$ cat src/rtl/rsa_systolic_array.sv
// Systolic matrix-multiply engine: buffers A (X-by-N) and B (N-by-Y), runs an X-by-Y MAC grid,
// then streams C row-major as one contiguous valid-qualified burst.
module rsa_systolic_array #(
    parameter int unsigned X          = 3,
    parameter int unsigned N          = 3,
    parameter int unsigned Y          = 3,
    parameter int unsigned IN_LEN     = 4,
    parameter int unsigned OUT_LEN    = 8,
    parameter int unsigned ADDR_WIDTH = 2
) (
    input  logic               clk,
    input  logic               sys_rst_n,
    input  logic               Xin_val,
    input  logic [IN_LEN:1]    Xin_data,
    input  logic               Yin_val,
    input  logic [IN_LEN:1]    Yin_data,
    output logic               out_val,
    output logic [OUT_LEN:1]   out_data
);

    localparam int unsigned XN     = X * N;
    localparam int unsigned YN     = Y * N;
    localparam int unsigned XY     = X * Y;
    localparam int unsigned XCW    = $clog2(XN + 1);
    localparam int unsigned YCW    = $clog2(YN + 1);
    localparam int unsigned RW     = (X > 1) ? $clog2(X) : 1;
    localparam int unsigned CW     = (Y > 1) ? $clog2(Y) : 1;
    localparam int unsigned KW     = ADDR_WIDTH;
    localparam int unsigned TW     = $clog2(N + X + Y);
    localparam int unsigned DW     = (XY > 1) ? $clog2(XY) : 1;
    localparam int unsigned LAST_T = N + X + Y - 2;

    localparam logic [XCW-1:0] XN_C      = XCW'(XN);
    localparam logic [YCW-1:0] YN_C      = YCW'(YN);
    localparam logic [TW-1:0]  LAST_T_C  = TW'(LAST_T);
    localparam logic [DW-1:0]  XY_LAST_C = DW'(XY - 1);

    typedef enum logic [1:0] {StLoad, StCompute, StDrain} state_e;

    state_e state_q, state_d;

    logic [XCW-1:0]    x_cnt_q;
    logic [YCW-1:0]    y_cnt_q;
    logic [RW-1:0]     x_row_q;
    logic [KW-1:0]     x_col_q;
    logic [KW-1:0]     y_row_q;
    logic [CW-1:0]     y_col_q;
    logic [IN_LEN:1]   a_buf [X][N];
    logic [IN_LEN:1]   b_buf [N][Y];

    logic [TW-1:0]     t_q;
    logic [IN_LEN:1]   a_edge [X];
    logic [IN_LEN:1]   b_edge [Y];
    logic [IN_LEN:1]   a_in   [X][Y];
    logic [IN_LEN:1]   b_in   [X][Y];
    logic [IN_LEN:1]   a_pipe [X][Y];
    logic [IN_LEN:1]   b_pipe [X][Y];
    logic [OUT_LEN:1]  acc    [X][Y];

    logic [DW-1:0]     d_cnt_q;
    logic [RW-1:0]     dr_row_q;
    logic [CW-1:0]     dr_col_q;

    function automatic logic [OUT_LEN:1] mac(input logic [OUT_LEN:1] acc_in,
                                             input logic [IN_LEN:1]  a,
                                             input logic [IN_LEN:1]  b);
        logic [2*IN_LEN-1:0] prod;
        prod = {{IN_LEN{1'b0}}, a} * {{IN_LEN{1'b0}}, b};
        return acc_in + OUT_LEN'(prod);
    endfunction

    always_comb begin
        state_d = state_q;
        unique case (state_q)
            StLoad:    if (x_cnt_q == XN_C && y_cnt_q == YN_C) state_d = StCompute;
            StCompute: if (t_q == LAST_T_C) state_d = StDrain;
            StDrain:   if (d_cnt_q == XY_LAST_C) state_d = StLoad;
            default:   state_d = StLoad;
        endcase
    end

    always_ff @(posedge clk) begin
        if (!sys_rst_n) begin
            state_q <= StLoad;
        end else begin
            state_q <= state_d;
        end
    end

    // Input buffers: A stored as rows of N, B as rows of Y; extra beats past full are dropped.
    always_ff @(posedge clk) begin
        if (!sys_rst_n) begin
            x_cnt_q <= '0;
            y_cnt_q <= '0;
            x_row_q <= '0;
            x_col_q <= '0;
            y_row_q <= '0;
            y_col_q <= '0;
            for (int i = 0; i < X; i++) begin
                for (int k = 0; k < N; k++) begin
                    a_buf[i][k] <= '0;
                end
            end
            for (int k = 0; k < N; k++) begin
                for (int j = 0; j < Y; j++) begin
                    b_buf[k][j] <= '0;
                end
            end
        end else if (state_q != StLoad) begin
            x_cnt_q <= '0;
            y_cnt_q <= '0;
            x_row_q <= '0;
            x_col_q <= '0;
            y_row_q <= '0;
            y_col_q <= '0;
        end else begin
            if (Xin_val && x_cnt_q < XN_C) begin
                a_buf[x_row_q][x_col_q] <= Xin_data;
                x_cnt_q <= x_cnt_q + XCW'(1);
                if (x_col_q == KW'(N - 1)) begin
                    x_col_q <= '0;
                    x_row_q <= x_row_q + RW'(1);
                end else begin
                    x_col_q <= x_col_q + KW'(1);
                end
            end
            if (Yin_val && y_cnt_q < YN_C) begin
                b_buf[y_row_q][y_col_q] <= Yin_data;
                y_cnt_q <= y_cnt_q + YCW'(1);
                if (y_col_q == CW'(Y - 1)) begin
                    y_col_q <= '0;
                    y_row_q <= y_row_q + KW'(1);
                end else begin
                    y_col_q <= y_col_q + CW'(1);
                end
            end
        end
    end

    always_ff @(posedge clk) begin
        if (!sys_rst_n || state_q != StCompute) begin
            t_q <= '0;
        end else begin
            t_q <= t_q + TW'(1);
        end
    end

    // Skewed edge feeds: row i sees A[i][t-i], column j sees B[t-j][j], zero outside the window.
    always_comb begin
        for (int i = 0; i < X; i++) begin
            a_edge[i] = '0;
            for (int k = 0; k < N; k++) begin
                if (state_q == StCompute && t_q == TW'(i + k)) a_edge[i] = a_buf[i][k];
            end
        end
        for (int j = 0; j < Y; j++) begin
            b_edge[j] = '0;
            for (int k = 0; k < N; k++) begin
                if (state_q == StCompute && t_q == TW'(j + k)) b_edge[j] = b_buf[k][j];
            end
        end
    end

    for (genvar gi = 0; gi < X; gi++) begin : g_row
        for (genvar gj = 0; gj < Y; gj++) begin : g_col
            if (gj == 0) begin : g_a_edge
                assign a_in[gi][gj] = a_edge[gi];
            end else begin : g_a_pass
                assign a_in[gi][gj] = a_pipe[gi][gj-1];
            end
            if (gi == 0) begin : g_b_edge
                assign b_in[gi][gj] = b_edge[gj];
            end else begin : g_b_pass
                assign b_in[gi][gj] = b_pipe[gi-1][gj];
            end
        end
    end

    // Pipes are flushed outside COMPUTE; accumulators survive into DRAIN and clear back in LOAD.
    always_ff @(posedge clk) begin
        if (!sys_rst_n) begin
            for (int i = 0; i < X; i++) begin
                for (int j = 0; j < Y; j++) begin
                    a_pipe[i][j] <= '0;
                    b_pipe[i][j] <= '0;
                    acc[i][j]    <= '0;
                end
            end
        end else begin
            for (int i = 0; i < X; i++) begin
                for (int j = 0; j < Y; j++) begin
                    if (state_q == StCompute) begin
                        a_pipe[i][j] <= a_in[i][j];
                        b_pipe[i][j] <= b_in[i][j];
                        acc[i][j]    <= mac(acc[i][j], a_in[i][j], b_in[i][j]);
                    end else begin
                        a_pipe[i][j] <= '0;
                        b_pipe[i][j] <= '0;
                        if (state_q == StLoad) acc[i][j] <= '0;
                    end
                end
            end
        end
    end

    always_ff @(posedge clk) begin
        if (!sys_rst_n) begin
            out_val  <= 1'b0;
            out_data <= '0;
            d_cnt_q  <= '0;
            dr_row_q <= '0;
            dr_col_q <= '0;
        end else if (state_q == StDrain) begin
            out_val  <= 1'b1;
            out_data <= acc[dr_row_q][dr_col_q];
            d_cnt_q  <= d_cnt_q + DW'(1);
            if (dr_col_q == CW'(Y - 1)) begin
                dr_col_q <= '0;
                dr_row_q <= dr_row_q + RW'(1);
            end else begin
                dr_col_q <= dr_col_q + CW'(1);
            end
        end else begin
            out_val  <= 1'b0;
            d_cnt_q  <= '0;
            dr_row_q <= '0;
            dr_col_q <= '0;
        end
    end

endmodule

$ cat config.mk
export PLATFORM = asap7
export DESIGN_NAME = rsa_systolic_array
export DESIGN_NICKNAME = d
export VERILOG_FILES = /design/src/rtl/rsa_systolic_array.sv
export SDC_FILE = /design/constraint.sdc
export NUM_CORES = 1
export LEC_CHECK = 0
export BUFFER_PORTS_ARGS = -buffer_cell BUFx2_ASAP7_75t_R
export CORE_ASPECT_RATIO = 1.75
export CORE_MARGIN = 1
export CORE_UTILIZATION = 50
export CORNER = TC
export DETAILED_ROUTE_END_ITERATION = 10
export PLACE_DENSITY = 0.77
export SLEW_MARGIN = 20
export SYNTH_ARGS = -nofsm -noshare
export SYNTH_HDL_FRONTEND = slang
export SYNTH_SLANG_ARGS = --single-unit
$ cat constraint.sdc
# times in ps, capacitances in fF
create_clock -name clk -period 760 [get_ports clk]
set_input_delay 38 -clock clk [delete_from_list [all_inputs] [get_ports clk]]
set_output_delay 38 -clock clk [all_outputs]
set_load 5 [all_outputs]
==> impl_results.md, run 1 <==
- TritonRoute pass-1 iters: 4
- Port Buffer Count: 20
- CP cell instances: BUFx3 > INVx1 > BUFx3 > AND3x1 > OAI21x1 > NOR2x1 > XNOR2x2 > XNOR2x2 > FAx1 > INVx1 > FAx1 > FAx1 > FAx1 > FAx1 > XNOR2x2 > OAI22x1
- Fraction of registers with async set/reset: 0
- Detailed-route wire length per cell: 2.12 um
- Grt total ovfl: 0
- Diodes inserted: 0
- Slew @ Worst Pin: 231 ps
- Synth Instances: 1767
- M3 Resource Use GR: 0.242
- Element type at the critical path start: register
- Slowest CP cell: FAx1
- Post-synth top area cell: DFFHQNx1
- Setup violators final: 0
- Largest net degree at the start of global routing: 72
- Clock Tree Buf Depth: 3
- Most frequent cells in the layout: 275 x INVx1, 232 x DFFHQNx1, 153 x NOR2x1
- M4 Usage GRT: 0.00832
- Required time of the worst setup path: 818 ps
- Tmin final: 733 ps
- CP Buf/Inv Count: 4
- Startpoint of the worst register-to-register path: t_q[0]
- Clock sink count: 233
- Cell internal pwr: 0.503 mW
- Status: finished clean
- Flop2flop setup slack: 27 ps
- Die width: 17.9 um
- Achievable frequency: 1360 MHz
- P_sw: 0.146 mW
- Maxcap violations: 0
- CP dominant cell by count: FAx1
- WS Path Type: register to register
- Synthesized cell area: 221 sq um
- Unrepaired setup endpoints after global routing: no
- Synth cell types: 43
- RR Endpoint: acc[0][14]
- H-tree depth: 1
- P_leak: 223 nW
- Final ANT Viol Nets: 0
- Depth of the worst register-to-register path: 16
- Ys Warns: 3
- Layout cell share with drive strength beyond 1: 0.258
- Clock Latency Late Sink: 82 ps
- Fillers: 2118
- Final Hold Fails: 0
- Synth top area share: 0.308
- Average size of a mapped cell: 0.125 sq um
- CTS buffer count: 13
- Clock share of power: 0.382
- Worst slew margin: 0.279
- Root buf cell: BUFx8
- M2 Use GR: 0.174
- Switch share: 0.225
- Dpl cell area: 223 sq um
- Synth area leaders: DFFHQNx1 31%, FAx1 9.3%, XNOR2x2 6.9%
- DPL Wire Length: 3320 um
- DRT Wirelength: 4160 um
- Nets@finish: 1867
- First-pass GRT wire length: 6720 um
- Peak supply drop: 2160 uV
- Synth Flop Type: DFFHQNx1
- Vias: 14200
- Seq pwr share: 0.575
- Die area: 533 sq um
- Combinational fraction of design power: 0.042
- Clock skew: 7.93 ps
- Design area: 230 sq um
- Grt peak-use layer: M3
- Register area share after synthesis: 0.308
- Final RePlAce weighted congestion: 0.593
- Largest stage delay on the critical path: 82 ps
- Setup crit start: t_q[0]
- Residual DRC: 0
- Cell Pwr Density: 2830 mW/mm^2
- Rows: 102
- Total negative setup slack: 0 ps
- IO Pins: 21
- Commonest non-fill, non-tap cell in the layout: INVx1
- Initial core utilization: 0.507
- Vias in the first global route: 13800
- Die Ht: 29.8 um
- Final Cycle Share: 0.964
- Delay-heaviest family, CP: adder cells
- Net Count, Synth: 1880
- Hold Crit Class: primary input to register
- Number of DRC violations after detailed-routing iteration 0: 336
- CTS tree: done
- Max FO, Critical Path: 42
- Stages on worst setup path: 16
- Number of max-slew violations in the final report: 0
- Seq cells post-synth: 233
- Worst setup path endpoint: acc[0][14]
- Crit end category: register
- Clk pin slew, worst setup/hold paths: 23 ps
- GRT Overall Usage: 0.0948
- DR vias/cell: 7.23
- P&R area growth vs syn: 3.95%
- Core ar.: 436 sq um
- WP data arrival: 791 ps
## worst min path at each step
| stage | depth (start not counted) | to | slack, ps | start |
|---|---|---|---|---|
| 4_1_cts | 3 | a_buf[0][7] | 0.3 | Xin_data[4] |
| 3_3_place_gp | 1 | acc[2][5] | 53 | acc[2][5] |
| 5_1_grt | 3 | a_buf[0][3] | 1 | Xin_data[4] |
| 2_1_floorplan | 1 | a_buf[0][0] | 46 | Xin_data[1] |
| 6_report | 3 | a_buf[0][1] | 2 | Xin_data[2] |
| 3_5_place_dp | 1 | acc[0][20] | 53 | acc[0][20] |
## power by group through the flow
stage / logic, mW / clock network [mW] / registers (mW)
2_1_floorplan: 0.0224 / 0 / 0.387
3_3_place_gp: 0.0256 / 0 / 0.388
3_5_place_dp: 0.0259 / 0 / 0.388
4_1_cts: 0.0274 / 0.250 / 0.375
5_1_grt: 0.0288 / 0.260 / 0.374
6_report: 0.0274 / 0.249 / 0.374
## per-layer routing
metal | vias up | wire, um
M4 | 79 | 226
M3 | 609 | 2510
M6 | 2 | 0
M7 | - | 6
M2 | 7990 | 1270
M5 | 4 | 141
M1 | 5501 | -
## registers in the layout, summed over array words and instances, names as in the netlist, named ones only
signal / flops
x_cnt_q: 4
dr_col_q: 2
state_q: 2
a_buf: 36
out_val: 1
out_data: 8
b_buf: 36
t_q: 4
dr_row_q: 2
d_cnt_q: 4
a_pipe: 24
y_cnt_q: 4
x_col_q: 2
y_row_q: 2
x_row_q: 2
y_col_q: 2
acc: 72
b_pipe: 24
## cell usage after synthesis (2+ instances only)
cell type	number
INVx1	277
DFFHQNx1	233
NOR2x1	153
AO21x1	138
AND3x1	117
FAx1	101
NAND2x1	96
XNOR2x2	95
AND2x2	86
BUFx2	77
OA211x2	56
OR2x2	49
OR3x1	36
OAI21x1	33
OAI22x1	29
XOR2x2	26
MAJx2	23
OR4x1	22
AO32x1	21
OA21x2	20
AO221x1	14
AOI21x1	11
AND4x1	8
AOI211x1	7
AOI221x1	7
BUFx3	4
BUFx6f	4
AO211x2	3
NOR3x1	3
AND5x1	2
AND5x2	2
AO21x2	2
AO31x2	2
## what timing repair did
item / CTS / global route
hold buffers: 15 / 0
endpoints found under the setup margin: 0 / 2
endpoints found under the hold margin: 32 / 0
setup buffers: 0 / 3
gates resized for setup: 0 / 4
## cell families after synthesis
logic type      Yosys count  synth area share
xor+xnor                121            0.0878
fa+ha+maj               124             0.107
flops                   233             0.308
simple gates            579             0.235
compound gates          346             0.176
buf+inv                 364            0.0859
## through the flow
step	power (mW)	hold slack (ps)	worst slack, ps	instances	util
final	0.650	2.29	27.3	1963	0.527
after floorplan	0.409	46.2	32.1	1767	-
after detailed placement	0.414	52.8	9.55	1925	0.513
after global routing	0.663	1.02	0.138	1963	0.527
after global placement	0.413	52.7	18.6	1925	0.513
after CTS	0.653	0.335	10.7	1960	0.526
## tightest hold or removal path, stage by stage
cell and delay, ps:
BUFx2 15, BUFx2 23, AO21x1 23
## area by class of cell
type                       count  area (sq um)  share of cell area
tap                          204          5.95              0.0259
clock buffer                  17          4.33              0.0189
inverter                     278          12.2              0.0531
clock inverter                 3         0.569             0.00248
multi-input combinational   1170           134               0.584
sequential                   233          68.0               0.296
timing repair buffer          58          4.62              0.0201
No activity file was read; power rests on OpenSTA's default activity.
==> inputs of run 2 (changes only) <==
--- a/config.mk
+++ b/config.mk
@@ -6,7 +6,6 @@
 export NUM_CORES = 1
 export LEC_CHECK = 0
 export BUFFER_PORTS_ARGS = -buffer_cell BUFx2_ASAP7_75t_R
-export CORE_ASPECT_RATIO = 1.75
 export CORE_MARGIN = 1
 export CORE_UTILIZATION = 50
 export CORNER = TC
==> run 2 against run 1 <==
Against the previous run:
- critical path depth up 5
- core utilization is 0.57 points higher
- wire length decreased by 4.5%
- sequential share of layout area decreased by 0.29 points
- critical endpoint is now acc[0][7]
==> impl_results.md, run 2 (synthesis gave the netlist of run 1 again) <==
- Vias in the first global route: 13300 (-3.6%)
- Clock Tree Buf Depth: 3 (unchanged)
- Hold Path Sink: state_q[1]
- RR Endpoint: acc[0][7]
- Max reg flops: 72 (unchanged)
- Top reg by flops: acc
- CTS tree: done
- Largest net degree at the start of global routing: 84 (+17%)
- GRT Overall Usage: 0.0910 (-0.00380)
- Peak supply drop: 2090 uV (-3.2%)
- Initial core utilization: 0.507 (about the same)
- IO Pins: 21 (unchanged)
- Die width: 23.0 um (+29%)
- Biggest regs: acc x72, a_buf x36, b_buf x36
- Cell internal pwr: 0.558 mW (+11%)
- Dpl ws: 2.72 ps (-6.83 ps)
- Die area: 530 sq um (-0.62%)
- Residual DRC: 0 (unchanged)
- Die Ht: 23.0 um (-23%)
- Rows: 77 (-25%)
- Delay-heaviest family, CP: adder cells
- Hold Crit Class: primary input to register
- Switch share: 0.212 (-0.0129)
- Crit end category: register
- Achievable frequency: 1350 MHz (-0.83%)
- Combinational fraction of design power: 0.041 (about the same)
- CP dominant cell by count: FAx1
- Most frequent cells in the layout: 277 x INVx1, 230 x DFFHQNx1, 153 x NOR2x1
- Final Cycle Share: 0.972 (+0.00809)
- Depth of the worst register-to-register path: 21 (+5)
- Required time of the worst setup path: 845 ps (+27 ps)
- DRT Wirelength: 3970 um (-4.5%)
- DR vias/cell: 7.35 (+1.7%)
- Slew @ Worst Pin: 247 ps (+16.0 ps)
- Number of max-slew violations in the final report: 0 (unchanged)
- Slowest CP cell: DFFHQNx2
- Setup violators final: 0 (unchanged)
- Startpoint of the worst register-to-register path: t_q[0]
- CP Buf/Inv Count: 4 (unchanged)
- Status: finished clean
- Element type at the critical path start: register
- Cell Pwr Density: 3050 mW/mm^2 (+7.9%)
- Worst slew margin: 0.229 (-0.0501)
- Max FO, Critical Path: 7 (-83%)
- Vias: 14400 (+1.6%)
- H-tree depth: 1 (unchanged)
- Root buf cell: BUFx4
- Crit path setup slack, layout: 21.2 ps (-6.15 ps)
- Port Buffer Count: 20 (unchanged)
- Final RePlAce weighted congestion: 0.596 (+0.59%)
- Clock skew: 7.92 ps (-0.0145 ps)
- Core ar.: 436 sq um (about the same)
- TritonRoute pass-1 iters: 4 (unchanged)
- P&R area growth vs syn: 5.04%
- Design area: 232 sq um (+1.0%)
- DPL Wire Length: 3030 um (-8.8%)
- Final ANT Viol Nets: 0 (unchanged)
- WS Path Type: register to register
- CP cell instances: NOR2x2 > AND4x2 > BUFx3 > AOI221x1 > AO21x2 > OR2x2 > XOR2x2 > XNOR2x2 > FAx1 > INVx1 > FAx1 > INVx1 > FAx1 > INVx1 > FAx1 > MAJx2 > MAJx2 > XNOR2x2 > XNOR2x2 > AND3x1 > AO21x1
- Nets@finish: 1901 (+1.8%)
- Clock share of power: 0.429 (+0.047)
- Tmin final: 739 ps (+6.15 ps)
- Maxcap violations: 0 (unchanged)
- P_sw: 0.150 mW (+2.8%)
- Layout cell share with drive strength beyond 1: 0.278 (+0.0207)
- First-pass GRT wire length: 6510 um (-3.2%)
- Diodes inserted: 0 (unchanged)
- Final Util: 0.533 (+0.00570)
- Clk pin slew, worst setup/hold paths: 16 ps (-7 ps)
- Clock sink count: 233 (unchanged)
- Detailed-route wire length per cell: 2.02 um (-4.4%)
- Number of DRC violations after detailed-routing iteration 0: 413 (+23%)
- Fillers: 2127 (+0.42%)
- Hold Path Stages: 3 (unchanged)
- Dpl cell area: 222 sq um (-0.64%)
- Clock Latency Late Sink: 102 ps (+20 ps)
- WP data arrival: 824 ps (+33 ps)
- Commonest non-fill, non-tap cell in the layout: INVx1
- Flop2flop setup slack: 21 ps (-6 ps)
- Largest stage delay on the critical path: 74 ps (-8 ps)
- CTS buffer count: 28 (+15)
- Final Hold Fails: 0 (unchanged)
- Grt total ovfl: 0 (unchanged)
- P_leak: 227 nW (+2.0%)
- Hold Crit Start: sys_rst_n
- Seq pwr share: 0.530 (-0.045)
[run 2: cell types whose count changed in the layout (fill, tap and decap cells not counted), sizes merged]
cell	before	now
CKINVDC	1	0
BUF	75	125
[run 2: power groups by stage]
stage	Combinational, mW	Clock (mW)	Sequential (mW)
after CTS	0.0288	0.306	0.376
final	0.0289	0.304	0.376
after floorplan	0.0224	0	0.387
after global placement	0.0258	0	0.388
after detailed placement	0.0260	0	0.388
after global routing	0.0304	0.319	0.375
[run 2: final cells by class]
cell class,count,area [sq um],area share
Tap cell,154,4.49,0.0193
Sequential cell,233,68.0,0.293
Clock inverter,2,0.146,0.000628
Inverter,278,12.2,0.0525
Clock buffer,48,7.12,0.0307
Timing Repair Buffer,77,6.11,0.0263
Multi-Input combinational cell,1170,134,0.578
[run 2: routing by layer]
layer  vias to the layer above  global-route usage  wire [um]
M3                         730               0.192       2020
M2                        8040               0.224       1540
M1                        5585                   -          -
M5                           0              0.0125         66
M4                          58              0.0125        343
M7                           -                   0          0
M6                           0                   0          0
[run 2: worst register-to-register path: stages (launching register included)]
cell and delay [ps]:
DFFHQNx2 74, NOR2x2 20, AND4x2 50, BUFx3 29, AOI221x1 31, AO21x2 41, OR2x2 30, XOR2x2 35
XNOR2x2 37, FAx1 40, INVx1 18, FAx1 44, INVx1 22, FAx1 36, INVx1 21, FAx1 31
MAJx2 33, MAJx2 24, XNOR2x2 35, XNOR2x2 31, AND3x1 25, AO21x1 16
[run 2: how the worst max path moves through the flow]
stage	start	to	slack [ps]	cells past startpoint
final	t_q[0]	acc[0][7]	21	21
after global routing	t_q[2]	acc[0][7]	-0.2	21
after CTS	t_q[0]	acc[0][7]	3	21
after detailed placement	t_q[0]	acc[0][7]	3	21
after global placement	t_q[0]	acc[0][7]	19	21
after floorplan	state_q[1]	acc[2][23]	32	20
[run 2: timing repair]
action | 4_1_cts | 5_1_grt
setup buffers | 0 | 3
resized for setup | 0 | 5
hold endpoints to repair | 80 | 0
endpoints found under the setup margin | 0 | 2
hold buffers | 35 | 0
[run 2: metrics by stage]
stage / TNS (ps) / total power, mW / hold slack [ps] / std cells
floorplan: 0 / 0.409 / 46.2 / 1767
global placement: 0 / 0.413 / 52.8 / 1874
detailed placement: 0 / 0.414 / 52.5 / 1874
CTS: 0 / 0.711 / 5.67 / 1959
global route: -0.204 / 0.725 / 3.88 / 1962
finish: 0 / 0.709 / 9.17 / 1962
==> inputs of run 3 (changes only) <==
==> constraint.sdc (replaced) <==
# times in ps, capacitances in fF
create_clock -name clk -period 903 [get_ports clk]
set_input_delay 45.15 -clock clk [delete_from_list [all_inputs] [get_ports clk]]
set_output_delay 45.15 -clock clk [all_outputs]
set_load 5 [all_outputs]
==> run 3 against run 2 <==
Against the previous run:
- largest cell class unchanged
- via count decreased by 0.18%
- hold slack got worse by 3.0 ps
- final area shrank 0.95%
- clock skew down 0.68 ps
- setup slack better by 81 ps
- sequential cell count unchanged
- clock power fell by 14%
- cell count is 1.3% lower
- critical path type unchanged
- sequential power fell by 16%
==> impl_results.md, run 3 (synthesis gave the netlist of run 1 again) <==
- Dpl cell area: 221 sq um (-0.37%)
- Top reg by flops: acc
- Final Hold Fails: 0 (unchanged)
- Cell Pwr Density: 2610 mW/mm^2 (-15%)
- Grt total ovfl: 0 (unchanged)
- GRT Overall Usage: 0.0911 (about the same)
- Total negative setup slack: 0 ps (unchanged)
- Required time of the worst setup path: 997 ps (+152 ps)
- DPL Wire Length: 3010 um (-0.49%)
- Maxcap violations: 0 (unchanged)
- DRT Wirelength: 4020 um (+1.1%)
- Slew @ Worst Pin: 231 ps (-15.8 ps)
- DR vias/cell: 7.43 (+1.1%)
- Unrepaired setup endpoints after global routing: no
- P&R area growth vs syn: 4.04%
- P_leak: 223 nW (-1.9%)
- Non-filler instance count after layout: 1937 (-1.3%)
- CTS buffer count: 29 (+3.6%)
- Clock sink count: 233 (unchanged)
- Fillers: 2106 (-0.99%)
- Hold Path Stages: 4 (+1)
- # Post-CTS Setup Buffers: 0 (unchanged)
- Port Buffer Count: 20 (unchanged)
- Design area: 230 sq um (-0.95%)
- Hold Path Sink: b_buf[1][0]
- Diodes inserted: 0 (unchanged)
- WS Path Type: register to register
- Element type at the critical path start: register
- Die area: 530 sq um (unchanged)
- Status: finished clean
- Final Util: 0.528 (-0.00509)
- Residual DRC: 0 (unchanged)
- Biggest regs: acc x72, a_buf x36, b_buf x36
- Worst slew margin: 0.278 (+0.0495)
- Depth of the worst register-to-register path: 20 (-4.8%)
- Dpl ws: 109 ps (+106 ps)
- Layout cell share with drive strength beyond 1: 0.265 (-0.0129)
- RR Endpoint: acc[2][23]
- Tmin final: 801 ps (+62.3 ps)
- Hold buffer count at CTS: 18 (-49%)
- Core ar.: 436 sq um (unchanged)
- Startpoint of the worst register-to-register path: t_q[1]
- H-tree depth: 1 (unchanged)
- Die width: 23.0 um (unchanged)
- CP cell instances: INVx2 > AND5x2 > AOI221x1 > AO21x1 > OR2x2 > XOR2x2 > XNOR2x2 > FAx1 > INVx1 > FAx1 > INVx1 > FAx1 > INVx1 > FAx1 > MAJx2 > MAJx2 > XNOR2x2 > OR5x1 > AO32x1 > AO22x2
- Clk pin slew, worst setup/hold paths: 16 ps (about the same)
- Final RePlAce weighted congestion: 0.569 (-4.6%)
- Detailed-route wire length per cell: 2.07 um (+2.4%)
- CTS tree: done
- Clock Tree Buf Depth: 3 (unchanged)
- Achievable frequency: 1250 MHz (-7.8%)
- Hold Crit Start: Yin_data[1]
- Peak supply drop: 1980 uV (-5.0%)
- Largest net degree at the start of global routing: 83 (-1.2%)
- Root buf cell: BUFx4
- Most frequent cells in the layout: 277 x INVx1, 232 x DFFHQNx1, 153 x NOR2x1
- Setup violators final: 0 (unchanged)
- Number of max-slew violations in the final report: 0 (unchanged)
- Flop2flop setup slack: 102 ps (+81 ps)
- Vias in the first global route: 13200 (-0.87%)
- Clock Latency Late Sink: 102 ps (about the same)
- Hold Crit Class: primary input to register
- WP data arrival: 896 ps (+72 ps)
- Vias: 14400 (-0.18%)
- Die Ht: 23.0 um (unchanged)
- Setup crit start: t_q[1]
- Max FO, Critical Path: 17 (+10)
- Max reg flops: 72 (unchanged)
- Crit end category: register
- Final Cycle Share: 0.887 (-0.0849)
- Rows: 77 (unchanged)
- Crit path setup slack, layout: 102 ps (+80.7 ps)
- Commonest non-fill, non-tap cell in the layout: INVx1
- Final ANT Viol Nets: 0 (unchanged)
- Placed Instances: 1866 (-0.43%)
- CP dominant cell by count: FAx1
- IO Pins: 21 (unchanged)
- TritonRoute pass-1 iters: 4 (unchanged)
- Number of DRC violations after detailed-routing iteration 0: 304 (-26%)
- First-pass GRT wire length: 6460 um (-0.65%)
- Clock skew: 7.23 ps (-0.681 ps)
- Nets@finish: 1874 (-1.4%)
- Initial core utilization: 0.507 (unchanged)
- Post_cts resized: 0 (unchanged)
- Largest stage delay on the critical path: 82 ps (+8 ps)
- Slowest CP cell: DFFHQNx1
## run 3: cell types whose count changed in the layout (fill, tap and decap cells not counted), sizes merged
| cell | change |
|---|---|
| BUF | -24 |
| INV | -1 |
## run 3: area by class of cell
type / count / area (sq um) / area share
sequential: 233 / 68.0 / 0.296
timing repair buffer: 49 / 3.79 / 0.0165
clock inverter: 1 / 0.102 / 0.000444
inverter: 278 / 12.2 / 0.0530
clock buffer: 52 / 7.33 / 0.0319
multi-input combinational: 1170 / 134 / 0.583
tap: 154 / 4.49 / 0.0195
## run 3: how the worst max path moves through the flow
stage,to,slack [ps],depth (start not counted)
final,acc[2][23],102,20
after floorplan,acc[2][23],175,20
after global routing,acc[2][23],78,20
after detailed placement,acc[2][23],109,20
after global placement,acc[2][23],122,20
after CTS,acc[2][23],104,20
## run 3: worst max-delay path, delay by kind of cell (launching register included)
kind | cells | cell delay [ps]
XOR/XNOR | 3 | 108
AO/OA/AOI/OAI | 4 | 134
AND/OR/NAND/NOR | 3 | 146
flip-flops | 1 | 82
buffers and inverters | 4 | 108
adder cells (fa/ha/maj) | 6 | 210
## run 3: layer usage
layer | up-vias | wire length [um] | global-route usage
M1 | 5532 | - | -
M2 | 8049 | 1590 | 0.227
M3 | 753 | 2000 | 0.188
M4 | 53 | 369 | 0.0166
M5 | 0 | 57 | 0.0110
M6 | 0 | 0 | 0
M7 | - | 0 | 0
## run 3: report_power, final
part           internal [mW]  switching [mW]  total [mW]  leakage (nW)
registers              0.312         0.00391       0.316          51.2
logic                 0.0103          0.0128      0.0233           162
clock network          0.148           0.112       0.260          9.63
## run 3: through the flow
stage	hold slack, ps	power, mW
after floorplan	51.4	0.345
after global placement	52.6	0.348
after detailed placement	52.8	0.348
after CTS	3.05	0.601
after global routing	1.19	0.612
final	6.15	0.599
